`config.mk`:
```
export PLATFORM = asap7
export DESIGN_NAME = matriz_divisao_escalar
export DESIGN_NICKNAME = d
export VERILOG_FILES = /design/src/rtl/matriz_divisao_escalar.sv
export SDC_FILE = /design/constraint.sdc
export NUM_CORES = 1
export LEC_CHECK = 0
export BUFFER_PORTS_ARGS = -buffer_cell BUFx2_ASAP7_75t_R
export CELL_PAD_IN_SITES_DETAIL_PLACEMENT = 1
export CELL_PAD_IN_SITES_GLOBAL_PLACEMENT = 2
export CORE_MARGIN = 1.5
export CORE_UTILIZATION = 39
export CORNER = BC
export DETAILED_ROUTE_END_ITERATION = 10
export GPL_TIMING_DRIVEN = 0
export PLACE_DENSITY = 0.8
export REMOVE_ABC_BUFFERS = 1
export SLEW_MARGIN = 20
export SYNTH_ARGS = -nofsm -noshare
export SYNTH_HDL_FRONTEND = slang
export SYNTH_SLANG_ARGS = --single-unit
```
`constraint.sdc`:
```
# times in ps, capacitances in fF
create_clock -name clk -period 1200 [get_ports clk]
set_input_delay 180 -clock clk [delete_from_list [all_inputs] [get_ports clk]]
set_output_delay 180 -clock clk [all_outputs]
set_load 2 [all_outputs]
```
`src/rtl/matriz_divisao_escalar.sv`:
```
// Divides each signed element of a packed 5x5 matrix by a signed scalar using one shared restoring divider.
// Optional build macro MATRIZ_DIV_SATURATE_EN: an overflowing element is written as +max instead of the wrapped value.
module matriz_divisao_escalar #(
   parameter int unsigned N = 25,
   parameter int unsigned W = 8
) (
   input  logic           clk,
   input  logic           reset,
   input  logic           start,
   input  logic [W-1:0]   data_escalar,
   input  logic [N*W-1:0] matriz_a,
   output logic [N*W-1:0] matriz_resultante,
   output logic           busy,
   output logic           done,
   output logic           overflow,
   output logic           div_zero
);

   localparam int unsigned IW = (N > 1) ? $clog2(N) : 1;
   localparam int unsigned CW = (W > 1) ? $clog2(W) : 1;

   typedef enum logic [2:0] {
      IDLE  = 3'd0,
      ZERO  = 3'd1,
      LOAD  = 3'd2,
      ITER  = 3'd3,
      STORE = 3'd4,
      DONE  = 3'd5
   } state_t;

   state_t state_q, state_d;

   logic [N*W-1:0] a_q;
   logic [W-1:0]   d_q;
   logic [IW-1:0]  idx_q;
   logic [CW-1:0]  cnt_q;
   logic [W-1:0]   dvd_q;
   logic [W:0]     dsr_q;
   logic [W:0]     rem_q;
   logic [W-1:0]   quo_q;
   logic           neg_q;

   logic [W-1:0]   elem;
   logic [W:0]     rem_shift;
   logic [W:0]     rem_sub;
   logic           sub_ok;
   logic           store_ovf;
   logic [W-1:0]   store_val;

   // Magnitude as W-bit unsigned; the most negative value maps to 2^(W-1) without loss.
   function automatic logic [W-1:0] umag(input logic [W-1:0] v);
      umag = v[W-1] ? (~v + W'(1)) : v;
   endfunction

   assign elem = a_q[int'(idx_q)*W +: W];

   // Next-state logic
   always_comb begin
      state_d = state_q;
      case (state_q)
         IDLE:    if (start) state_d = (data_escalar == '0) ? ZERO : LOAD;
         ZERO:    state_d = DONE;
         LOAD:    state_d = ITER;
         ITER:    if (cnt_q == CW'(W-1)) state_d = STORE;
         STORE:   state_d = (idx_q == IW'(N-1)) ? DONE : LOAD;
         DONE:    state_d = IDLE;
         default: state_d = IDLE;
      endcase
   end

   always_ff @(posedge clk or posedge reset) begin
      if (reset) state_q <= IDLE;
      else       state_q <= state_d;
   end

   // One restoring step: shift in the next dividend bit, subtract the divisor if it fits
   always_comb begin
      rem_shift = {rem_q[W-1:0], dvd_q[W-1]};
      rem_sub   = rem_shift - dsr_q;
      sub_ok    = (rem_shift >= dsr_q);
   end

   // Signed quotient for the current element, with overflow handling
   always_comb begin
      store_ovf = ~neg_q & quo_q[W-1];
      store_val = neg_q ? (~quo_q + W'(1)) : quo_q;
      if (store_ovf) begin
`ifdef MATRIZ_DIV_SATURATE_EN
         store_val = {1'b0, {(W-1){1'b1}}};
`else
         store_val = quo_q;
`endif
      end
   end

   // Operand capture and divider datapath
   always_ff @(posedge clk or posedge reset) begin
      if (reset) begin
         a_q   <= '0;
         d_q   <= '0;
         idx_q <= '0;
         cnt_q <= '0;
         dvd_q <= '0;
         dsr_q <= '0;
         rem_q <= '0;
         quo_q <= '0;
         neg_q <= 1'b0;
      end else begin
         case (state_q)
            IDLE: begin
               if (start) begin
                  a_q   <= matriz_a;
                  d_q   <= data_escalar;
                  idx_q <= '0;
               end
            end
            LOAD: begin
               dvd_q <= umag(elem);
               dsr_q <= {1'b0, umag(d_q)};
               neg_q <= elem[W-1] ^ d_q[W-1];
               rem_q <= '0;
               quo_q <= '0;
               cnt_q <= '0;
            end
            ITER: begin
               dvd_q <= {dvd_q[W-2:0], 1'b0};
               rem_q <= sub_ok ? rem_sub : rem_shift;
               quo_q <= {quo_q[W-2:0], sub_ok};
               cnt_q <= cnt_q + CW'(1);
            end
            STORE: begin
               if (idx_q != IW'(N-1)) idx_q <= idx_q + IW'(1);
            end
            default: ;
         endcase
      end
   end

   // Registered outputs; done rises the cycle after the DONE state, as busy falls
   always_ff @(posedge clk or posedge reset) begin
      if (reset) begin
         matriz_resultante <= '0;
         busy              <= 1'b0;
         done              <= 1'b0;
         overflow          <= 1'b0;
         div_zero          <= 1'b0;
      end else begin
         done <= (state_q == DONE);
         case (state_q)
            IDLE: begin
               if (start) begin
                  busy     <= 1'b1;
                  overflow <= 1'b0;
                  div_zero <= 1'b0;
               end
            end
            ZERO: begin
               matriz_resultante <= '0;
               div_zero          <= 1'b1;
            end
            STORE: begin
               matriz_resultante[int'(idx_q)*W +: W] <= store_val;
               if (store_ovf) overflow <= 1'b1;
            end
            DONE: busy <= 1'b0;
            default: ;
         endcase
      end
   end

endmodule

```
==> metrics.md, run 1 <==
| Metric | Value |
|---|---|
| IO Count | 415 |
| FP Rows | 108 |
| R2R Setup Slk | between 700 and 800 ps |
| Die W | 32.5 µm |
| Critical path type | reg -> reg |
| Sequential area share after synthesis | 51.0% |
| DR vias | 24959 |
| CTS max path bufs | 3 |
| Die area | 0.00106 mm² |
| Status | finished clean |
| Crit-path slowest cell | DFFASRHQNx1 |
| Placed Area | 395 µm² |
| Syn Area/Cell | 0.145 µm² |
| GRT overflow | 0 |
| Final slew viol count | 0 |
| Place WS | 752 ps |
| Worst VDD drop | 2.41 mV |
| Residual DRC count | 0 |
| Hold_sp | busy$_DFFE_PP0P_ |
| Slew margin rel. | 30.0% |
| Maximum clock rate | 2470 MHz |
| Hold Path Stages | 1 |
| Worst hold path type | reg -> reg |
| Hold Buf Count CTS | 0 |
| Worst path top cell family by delay | buffers and inverters |
| Detailed-route wire length | between 9000 and 10000 µm |
| Setup Buffers After CTS | 0 |
| Flops & latches, synth | approximately 460 |
| Post-route total power | 2.39 mW |
| Pwr Density | 5880 mW/mm² |
| Initial core utilization | between 30% and 40% |
| Final Util | 47.4% |
| Inserted Diodes | 0 |
| Fin. Hold Viols | 0 |
| Skew-Pair Late Insertion Delay | ~79 ps |
| WP data arrival | around 460 ps |
| MaxCap Viol Count | 0 |
| Bufs and invs on worst path | 5 |
| CTS root buffer | BUFx8 |
| Period utilization | 33.8% |
| Cell area after layout | 407 µm² |
| Share of layout cells above drive strength 1 | 29.3% |
| Largest net degree at the start of global routing | 94 |
| HPWL after DPL | about 7000 µm |
| Fin crit period | 405 ps |
| Clk_skew | 11.1 ps |
| DRT Pass-1 Iters | 4 |
| Post-Syn Instances | 2337 |
| Vias in the first global route | 23473 |
| Largest stage delay, worst path | 81 ps |
| Slew @ Worst Pin | approximately 220 ps |
| Die Ht | 32.5 µm |
| Gr usage total | 10.7% |
| # nets final | 3318 |
| Critical path startpoint category | register |
| Clk slew on worst S/H paths | 15 ps |
| Crit Reg-Reg Endpoint | dvd_q[4]$_DFFE_PP0P_ |
| Fin Setup TNS | 0 ps |
| Yosys warns | 1 |
| Synth Cell Area | ~340 µm² |
| TritonCTS clock tree | built |
| Clock sinks | roughly 460 |
| TritonCTS buffer count | 26 |
| Static leakage power | 202 nW |
| H-Tree Depth | 1 |
| First-pass GRT wire length | 14200 µm |
| Area grow syn2layout | 20.0% |
| R2r worst-path depth | 13 |
| Via density | 7.35 |
| PnR worst setup slack | between 700 and 800 ps |
| Worst Setup End Kind | register |
| PostCTS Resize Cnt | 0 |
| WL per Instance | 2.83 µm |
| Async set-reset flop share out of synthesis | 100% |
| IO Port Bufs | 414 |
| Synth unique cells | 36 |
| RSZ-0062 raised after global routing | false |
| Setup Viol. Count Final | 0 |
| CP cell instances | BUFx12, BUFx10, BUFx12, BUFx10, NAND2x1, OA211x2, AO21x1, OA21x2, OR4x1, INVx1, OR2x2, XNOR2x2, AO21x1 |
| Top FF cell, synth | DFFASRHQNx1 |
| Crit-path max FO | 17 |
| GP Congestion | 0.558 |
| WHS Endpoint | busy$_DFFE_PP0P_ |
| DRT iter0 DRCs | 571 |
| Area of the core | 858 µm² |
| Worst flop-to-flop path startpoint | idx_q[1]$_DFFE_PP0P_ |
| DRT antenna net count | 0 |
| CP required | 1257 ps |
-- cell usage after synthesis (7+ instances only) --
| cell | n | area share, % |
|---|---|---|
| DFFASRHQNx1 | 456 | 51 |
| AND3x1 | 32 | 0.83 |
| OR3x1 | 211 | 5.4 |
| BUFx3 | 10 | 0.26 |
| XNOR2x2 | 26 | 1.2 |
| OR4x1 | 23 | 0.69 |
| OA211x2 | 66 | 2.3 |
| AO21x1 | 176 | 4.5 |
| BUFx2 | 152 | 3.3 |
| OAI21x1 | 200 | 6.9 |
| AO32x1 | 16 | 0.55 |
| BUFx6f | 8 | 0.34 |
| NAND2x1 | 215 | 5.5 |
| NOR2x1 | 49 | 1.3 |
| OR2x2 | 15 | 0.39 |
| OA21x2 | 247 | 7.4 |
| INVx1 | 330 | 4.3 |
| AO221x1 | 7 | 0.30 |
| AND2x2 | 38 | 0.98 |
| OAI22x1 | 21 | 0.90 |
-- registers in the layout, indices dropped and copies added (netlist names) --
register	count
done	1
state_q	3
dvd_q	8
busy	1
rem_q	8
quo_q	8
div_zero	1
d_q	8
overflow	1
cnt_q	3
idx_q	5
a_q	200
neg_q	1
matriz_resultante	200
dsr_q	8
-- cell families after synthesis --
group | synth area share, %
AO/OA/AOI/OAI | 23.3
XOR/XNOR | 1.47
adder cells (fa/ha/maj) | 0.314
buffers and inverters | 8.30
flip-flops | 51.0
other | 0.0129
AND/OR/NAND/NOR | 15.7
-- stage by stage --
stage               std cells  hold WS (ps)
floorplan                2619          37.2
global placement         3304          38.3
detailed placement       3346          38.8
CTS                      3392          38.9
global route             3394          39.6
finish                   3394          38.8
-- worst register-to-register path, stage by stage (launching register included) --
cell,delay (ps)
DFFASRHQNx1,81
BUFx12,36
BUFx10,28
BUFx12,25
BUFx10,24
NAND2x1,12
OA211x2,25
AO21x1,18
OA21x2,19
OR4x1,43
INVx1,23
OR2x2,19
XNOR2x2,20
AO21x1,14
-- metal layers --
| layer | vias to the layer above | routed length [µm] | share of wire (%) | track usage [%] |
|---|---|---|---|---|
| M1 | 8802 | - | - | - |
| M2 | 14398 | 3680 | 38 | 25.7 |
| M3 | 1512 | 4650 | 48 | 21.9 |
| M4 | 245 | 949 | 9.9 | 2.60 |
| M5 | 2 | 314 | 3.3 | 2.04 |
| M6 | 0 | 0 | 0 | 0 |
| M7 | - | 0 | 0 | 0 |
-- power by group --
part / switching (mW) / leakage [nW] / internal (mW)
Sequential: 0.123 / 50.8 / 0.689
Combinational: 0.575 / 141 / 0.570
Clock: 0.215 / 9.91 / 0.221
Total: 0.913 / 202 / 1.48
-- final cells by class --
type	count	area, µm²
clock buffer	33	9.08
tap	271	7.90
inverter	331	14.6
multi-input combinational	1376	138
timing repair buffer	458	42.5
clock inverter	13	1.79
tie	456	19.9
fill	5662	451
sequential	456	173
-- placed cells by master, fill, tap and decap left out, drive strengths merged, types with 2 or more instances in the layout --
cell type	n
BUF	491
DFFASRHQN	456
TIEHI	456
INV	341
OA21	247
NAND2	215
OR3	211
OAI21	200
AO21	176
OA211	66
NOR2	49
AND2	38
AND3	32
XNOR2	26
OR4	23
OAI22	21
AO32	16
OR2	15
AO221	7
AND4	5
MAJ	5
XOR2	5
NAND3	4
AO22	4
OR5	3
CKINVDC	3
OA31	2
AND5	2
FA	2
-- worst max path at each step --
stage                           start              endpoint  slack, ps  cells past startpoint
6_report         idx_q[1]$_DFFE_PP0P_  dvd_q[4]$_DFFE_PP0P_        795                     13
5_1_grt          idx_q[1]$_DFFE_PP0P_  dvd_q[4]$_DFFE_PP0P_        785                     13
4_1_cts          idx_q[1]$_DFFE_PP0P_  dvd_q[6]$_DFFE_PP0P_        800                     13
3_5_place_dp                    start   a_q[87]$_DFFE_PP0P_        752                      6
3_3_place_gp   state_q[2]$_DFFE_PP0P_  idx_q[1]$_DFFE_PP0P_       -791                      4
2_1_floorplan  state_q[2]$_DFFE_PP0P_  idx_q[1]$_DFFE_PP0P_       -167                      4
Power figures use the tool's default switching activity.
==> inputs of run 2 (changes only) <==
==> constraint.sdc (replaced) <==
# times in ps, capacitances in fF
create_clock -name clk -period 420 [get_ports clk]
set_input_delay 63 -clock clk [delete_from_list [all_inputs] [get_ports clk]]
set_output_delay 63 -clock clk [all_outputs]
set_load 2 [all_outputs]
==> run 2 against run 1 <==
Effect of this change: sequential share of layout area down 1.5 points; sequential power rose to 2.9 times the previous value; critical path type unchanged; clock skew about the same; largest power group unchanged; largest cell class unchanged; via count rose by 3.9%; first-iteration DRC count increased by 7.4%; non-clock buffer count is 203 higher; critical path depth unchanged; global-route usage rose by 0.28 points; core utilization increased by 1.7 points.
==> metrics.md, run 2 (synthesis gave the netlist of run 1 again) <==
| Metric | Value |
|---|---|
| Status | finished clean |
| Residual DRC count | 0 |
| FP Rows | ~110 |
| Fin crit period | between 400 and 500 ps |
| Worst flop-to-flop path startpoint | idx_q[1]$_DFFE_PP0P_ |
| Post-route total power | 6.89 mW |
| CP cell instances | BUFx12, BUFx10, BUFx12, BUFx10, NAND2x1, OA211x2, AO21x1, OA21x2, OR4x1, INVx1, OR2x2, XNOR2x2, AO21x1 |
| Detailed-route wire length | 9830 µm |
| Worst Setup End Kind | register |
| Slew @ Worst Pin | 224 ps |
| IO Count | 415 |
| End of the critical path | dvd_q[4]$_DFFE_PP0P_ |
| Slew margin rel. | 29.9% |
| DRT Pass-1 Iters | 5 |
| Worst setup startpoint | idx_q[1]$_DFFE_PP0P_ |
| Placed Area | 395 µm² |
| GP Congestion | 0.558 |
| WL per Instance | 2.73 µm |
| RSZ-0062 raised after global routing | false |
| MaxCap Viol Count | 0 |
| # nets final | 3521 |
| Area grow syn2layout | 24.4% |
| R2r worst-path depth | 13 |
| Largest stage delay, worst path | 81 ps |
| Final Util | 49.1% |
| Routed length on M2 | 3790 µm |
| Maximum clock rate | about 2400 MHz |
| Share of layout cells above drive strength 1 | 33.6% |
| Crit-path slowest cell | DFFASRHQNx1 |
| Via density | 7.21 |
| Area of the core | approximately 860 µm² |
| M4 wire len | just over 900 µm |
| # fillers | about 5800 |
| Fin Setup TNS | 0 ps |
| Largest regs | a_q (200), matriz_resultante (200) |
| Cell area after layout | ~420 µm² |
| Vias in the first global route | 24581 |
| Crit-path max FO | 17 |
| Worst VDD drop | 6.90 mV |
| H-Tree Depth | 1 |
| TritonCTS buffer count | 26 |
| Fin. Hold Viols | 0 |
| Static leakage power | 211 nW |
| WL M3 | around 4800 µm |
| CTS root buffer | BUFx8 |
| DRT iter0 DRCs | 613 |
| PostCTS Resize Cnt | 0 |
| Worst hold path type | in -> reg |
| Skew-Pair Late Insertion Delay | between 70 and 80 ps |
| HPWL after DPL | 7030 µm |
| Clk slew on worst S/H paths | 16 ps |
| DRT antenna net count | 0 |
| Setup Viol. Count Final | 0 |
| TritonCTS clock tree | built |
| Critical path type | reg -> reg |
| Clock sinks | 456 |
| Finished Layout Cells | 3597 |
| Largest net degree at the start of global routing | 94 |
| Die area | 0.00106 mm² |
| Initial core utilization | 39.5% |
| Placed cells | 3346 |
| Die W | 32.5 µm |
| Clk_skew | 11.1 ps |
| Crit Reg-Reg Endpoint | dvd_q[4]$_DFFE_PP0P_ |
| Die Ht | roughly 32 µm |
| Final slew viol count | 0 |
| CTS max path bufs | 3 |
| R2R Setup Slk | 11 ps |
| IO Port Bufs | 414 |
| Period utilization | 97.4% |
| GRT overflow | 0 |
| Inserted Diodes | 0 |
| Pwr Density | 16300 mW/mm² |
| DR vias | 25929 |
| CP required | 477 ps |
| Leading cell type in the layout, fill and taps excluded | BUFx2 |
| Commonest non-fill, non-tap cells in the layout | BUFx2 (619), DFFASRHQNx1 (456), TIEHIx1 (456), INVx1 (329), OA21x2 (247) |
| Critical path startpoint category | register |
| Setup Buffers After CTS | 0 |
| WP data arrival | between 400 and 500 ps |
| Hold Buf Count CTS | 200 |
| Gr usage total | 11.0% |
| First-pass GRT wire length | roughly 15000 µm |
-- run 2: cell types whose count changed in the layout (fill, tap and decap cells not counted) --
cell   before  now
BUFx2     416  619
-- run 2: report_power, final --
part,internal [mW],switching (mW)
logic,1.66,1.66
clock network,0.631,0.617
registers,1.97,0.353
total,4.26,2.63
-- run 2: worst min-delay path by stage --
stage | startpoint | end | slack, ps | depth (start not counted)
floorplan | busy$_DFFE_PP0P_ | busy$_DFFE_PP0P_ | 37 | 1
global placement | busy$_DFFE_PP0P_ | busy$_DFFE_PP0P_ | 38 | 1
detailed placement | busy$_DFFE_PP0P_ | busy$_DFFE_PP0P_ | 39 | 1
CTS | matriz_a[33] | a_q[33]$_DFFE_PP0P_ | 0.2 | 2
global route | matriz_a[181] | a_q[181]$_DFFE_PP0P_ | 0.5 | 2
finish | matriz_a[33] | a_q[33]$_DFFE_PP0P_ | 5 | 2
-- run 2: area by class of cell --
| cell class | instances | area [µm²] | area share, % |
|---|---|---|---|
| Sequential cell | 456 | 173 | 41.0 |
| Multi-Input combinational cell | 1376 | 138 | 32.8 |
| Timing Repair Buffer | 661 | 57.3 | 13.6 |
| Tie cell | 456 | 19.9 | 4.73 |
| Inverter | 331 | 14.6 | 3.45 |
| Clock buffer | 33 | 9.08 | 2.15 |
| Tap cell | 271 | 7.90 | 1.87 |
| Clock inverter | 13 | 1.79 | 0.425 |
-- run 2: per-stage QoR --
| stage | hold slack (ps) | worst slack (ps) |
|---|---|---|
| after detailed placement | 38.8 | 24.5 |
| after floorplan | 37.2 | -947 |
| after CTS | 0.162 | 20.2 |
| final | 5.26 | 11.0 |
| after global routing | 0.520 | 5.26 |
| after global placement | 38.3 | -1571 |
-- run 2: worst max-delay path: cells and delay by family, from the launching register on --
family / cells / cell delay [ps]
buffers and inverters: 5 / 122
DFF: 1 / 81
and+or+nand+nor: 3 / 70
AOI/OAI and AO/OA: 4 / 75
xor gates and xnor gates: 1 / 20
-- run 2: per-layer routing --
layer / vias up / part of all wire [%] / GRT usage, %
M1: 9208 / - / -
M2: 14902 / 38 / 26.3
M3: 1568 / 49 / 22.6
M4: 251 / 9.3 / 2.41
M5: 0 / 3.3 / 2.14
M6: 0 / 0 / 0
M7: - / 0 / 0
==> inputs of run 3 (changes only) <==
--- a/config.mk
+++ b/config.mk
@@ -8,7 +8,7 @@
 export BUFFER_PORTS_ARGS = -buffer_cell BUFx2_ASAP7_75t_R
 export CELL_PAD_IN_SITES_DETAIL_PLACEMENT = 1
 export CELL_PAD_IN_SITES_GLOBAL_PLACEMENT = 2
-export CORE_MARGIN = 1.5
+export CORE_MARGIN = 1
 export CORE_UTILIZATION = 39
 export CORNER = BC
 export DETAILED_ROUTE_END_ITERATION = 10
==> constraint.sdc (replaced) <==
# times in ps, capacitances in fF
create_clock -name clk -period 420 [get_ports clk]
set_input_delay 63 -clock clk [delete_from_list [all_inputs] [get_ports clk]]
set_output_delay 63 -clock clk [all_outputs]
set_load 5 [all_outputs]
==> run 3 against run 2 <==
Effect of this change: setup slack better by 7.5 ps; final cell count shrank 0.28%; critical path depth fell by 4.
==> metrics.md, run 3 (synthesis gave the netlist of run 1 again) <==
| Metric | Value |
|---|---|
| Status | finished clean |
| GP Congestion | 0.564 |
| Clk slew on worst S/H paths | 19 ps |
| Critical path type | reg -> reg |
| Residual DRC count | 0 |
| HPWL after DPL | 6850 µm |
| Crit Reg-Reg Endpoint | dvd_q[7]$_DFFE_PP0P_ |
| Vias in the first global route | ~25000 |
| Post-route total power | 6.88 mW |
| FP Rows | roughly 110 |
| R2R Setup Slk | 19 ps |
| Place WS | 19.3 ps |
| Inserted Diodes | 0 |
| Leading cell type in the layout, fill and taps excluded | BUFx2 |
| WL M3 | 4720 µm |
| Commonest non-fill, non-tap cells in the layout | BUFx2 (612), DFFASRHQNx1 (456), TIEHIx1 (456), INVx1 (329), OA21x2 (247) |
| Initial core utilization | 39.5% |
| PostCTS Resize Cnt | 0 |
| Routed length on M2 | 3730 µm |
| Die W | approximately 31 µm |
| TritonCTS buffer count | 25 |
| Gr usage total | 11.3% |
| Clock sinks | around 460 |
| # nets final | 3512 |
| H-Tree Depth | 1 |
| Worst flop-to-flop path startpoint | idx_q[2]$_DFFE_PP0P_ |
| DRT Pass-1 Iters | 5 |
| Worst Setup End Kind | register |
| IO Count | 415 |
| CP required | ~470 ps |
| R2r worst-path depth | 9 |
| Clk_skew | between 10 and 15 ps |
| IO Port Bufs | roughly 410 |
| Share of layout cells above drive strength 1 | 33.4% |
| Die area | 991 µm² |
| Pwr Density | 16400 mW/mm² |
| Static leakage power | 210 nW |
| DRT iter0 DRCs | 586 |
| Detailed-route wire length | approximately 9600 µm |
| Slew @ Worst Pin | about 230 ps |
| Highest routing layer actually used | M5 |
| WL per Instance | roughly 2.7 µm |
| Skew-Pair Late Insertion Delay | 78 ps |
| Area of the core | 858 µm² |
| DR vias | 25856 |
| Critical path startpoint category | register |
| RSZ-0062 raised after global routing | false |
| Worst VDD drop | 5.80 mV |
| Die Ht | 31.5 µm |
| Crit-path max FO | 16 |
| Worst hold path type | in -> reg |
| CTS max path bufs | 3 |
| Fin Setup TNS | 0 ps |
| Fin. Hold Viols | 0 |
| Period utilization | 95.6% |
| PnR worst setup slack | 18.5 ps |
| Fin crit period | 401 ps |
| CTS root buffer | BUFx8 |
| First-pass GRT wire length | 14300 µm |
| Area grow syn2layout | 23.9% |
| Hold Path Stages | 2 |
| Maximum clock rate | roughly 2500 MHz |
| Via density | 7.21 |
| Largest regs | a_q (200), matriz_resultante (200) |
| TritonCTS clock tree | built |
| MaxCap Viol Count | 0 |
| DRT antenna net count | 0 |
| Hold_sp | matriz_a[104] |
| M4 wire len | 788 µm |
| WHS Endpoint | a_q[104]$_DFFE_PP0P_ |
| GRT overflow | 0 |
| Slew margin rel. | 28.0% |
| Final slew viol count | 0 |
| WP data arrival | 456 ps |
| Setup Viol. Count Final | 0 |
| Largest net degree at the start of global routing | 94 |
==> run 3: what timing repair did <==
| action | 4_1_cts | 5_1_grt |
|---|---|---|
| hold buffers | 172 | 21 |
| setup endpoints to repair | 0 | 2 |
| endpoints found under the hold margin | 183 | 21 |
| setup buffers | 0 | 1 |
==> run 3: metal layers <==
layer,global-route usage (%),vias up
M1,-,9189
M2,27.5,14957
M3,23.5,1468
M4,2.06,242
M5,2.17,0
M6,0,0
M7,0,-
==> run 3: report_power, final <==
part	internal [mW]	switching [mW]
Clock	0.640	0.580
Combinational	1.66	1.69
Sequential	1.97	0.343
Total	4.27	2.61
==> run 3: critical path, stage by stage, from the launching register on <==
cell	delay, ps
DFFASRHQNx1	90
INVx1	63
AND2x2	55
OA21x2	24
OR4x1	30
AO22x2	26
AOI211x1	23
AND5x1	34
AO21x1	13
OA21x2	15
==> run 3: layout make-up <==
class                      count  area [µm²]
clock buffer                  39        9.59
clock inverter                 5       0.423
fill                        5753         438
inverter                     331        14.6
multi-input combinational   1376         138
sequential                   456         173
tap                          271        7.90
tie                          456        19.9
timing repair buffer         653        56.5
==> run 3: through the flow <==
step                      instance area [µm²]  hold WS, ps  instances  util (%)
after detailed placement                  395         38.9       3347      46.0
final                                     420         1.38       3587      48.9
after global placement                    383         38.4       3304      44.7
after CTS                                 418        0.124       3563      48.7
after global routing                      420       -0.169       3587      48.9
after floorplan                           345         37.2       2619         -
==> run 3: worst max path at each step <==
stage	cells after the start	endpoint	start	slack [ps]
final	9	dvd_q[7]$_DFFE_PP0P_	idx_q[2]$_DFFE_PP0P_	19
after global routing	9	dvd_q[7]$_DFFE_PP0P_	idx_q[2]$_DFFE_PP0P_	11
after CTS	14	dvd_q[6]$_DFFE_PP0P_	idx_q[1]$_DFFE_PP0P_	9
after detailed placement	14	dvd_q[6]$_DFFE_PP0P_	idx_q[1]$_DFFE_PP0P_	19
after global placement	4	idx_q[1]$_DFFE_PP0P_	state_q[2]$_DFFE_PP0P_	-1584
after floorplan	4	idx_q[1]$_DFFE_PP0P_	state_q[2]$_DFFE_PP0P_	-947
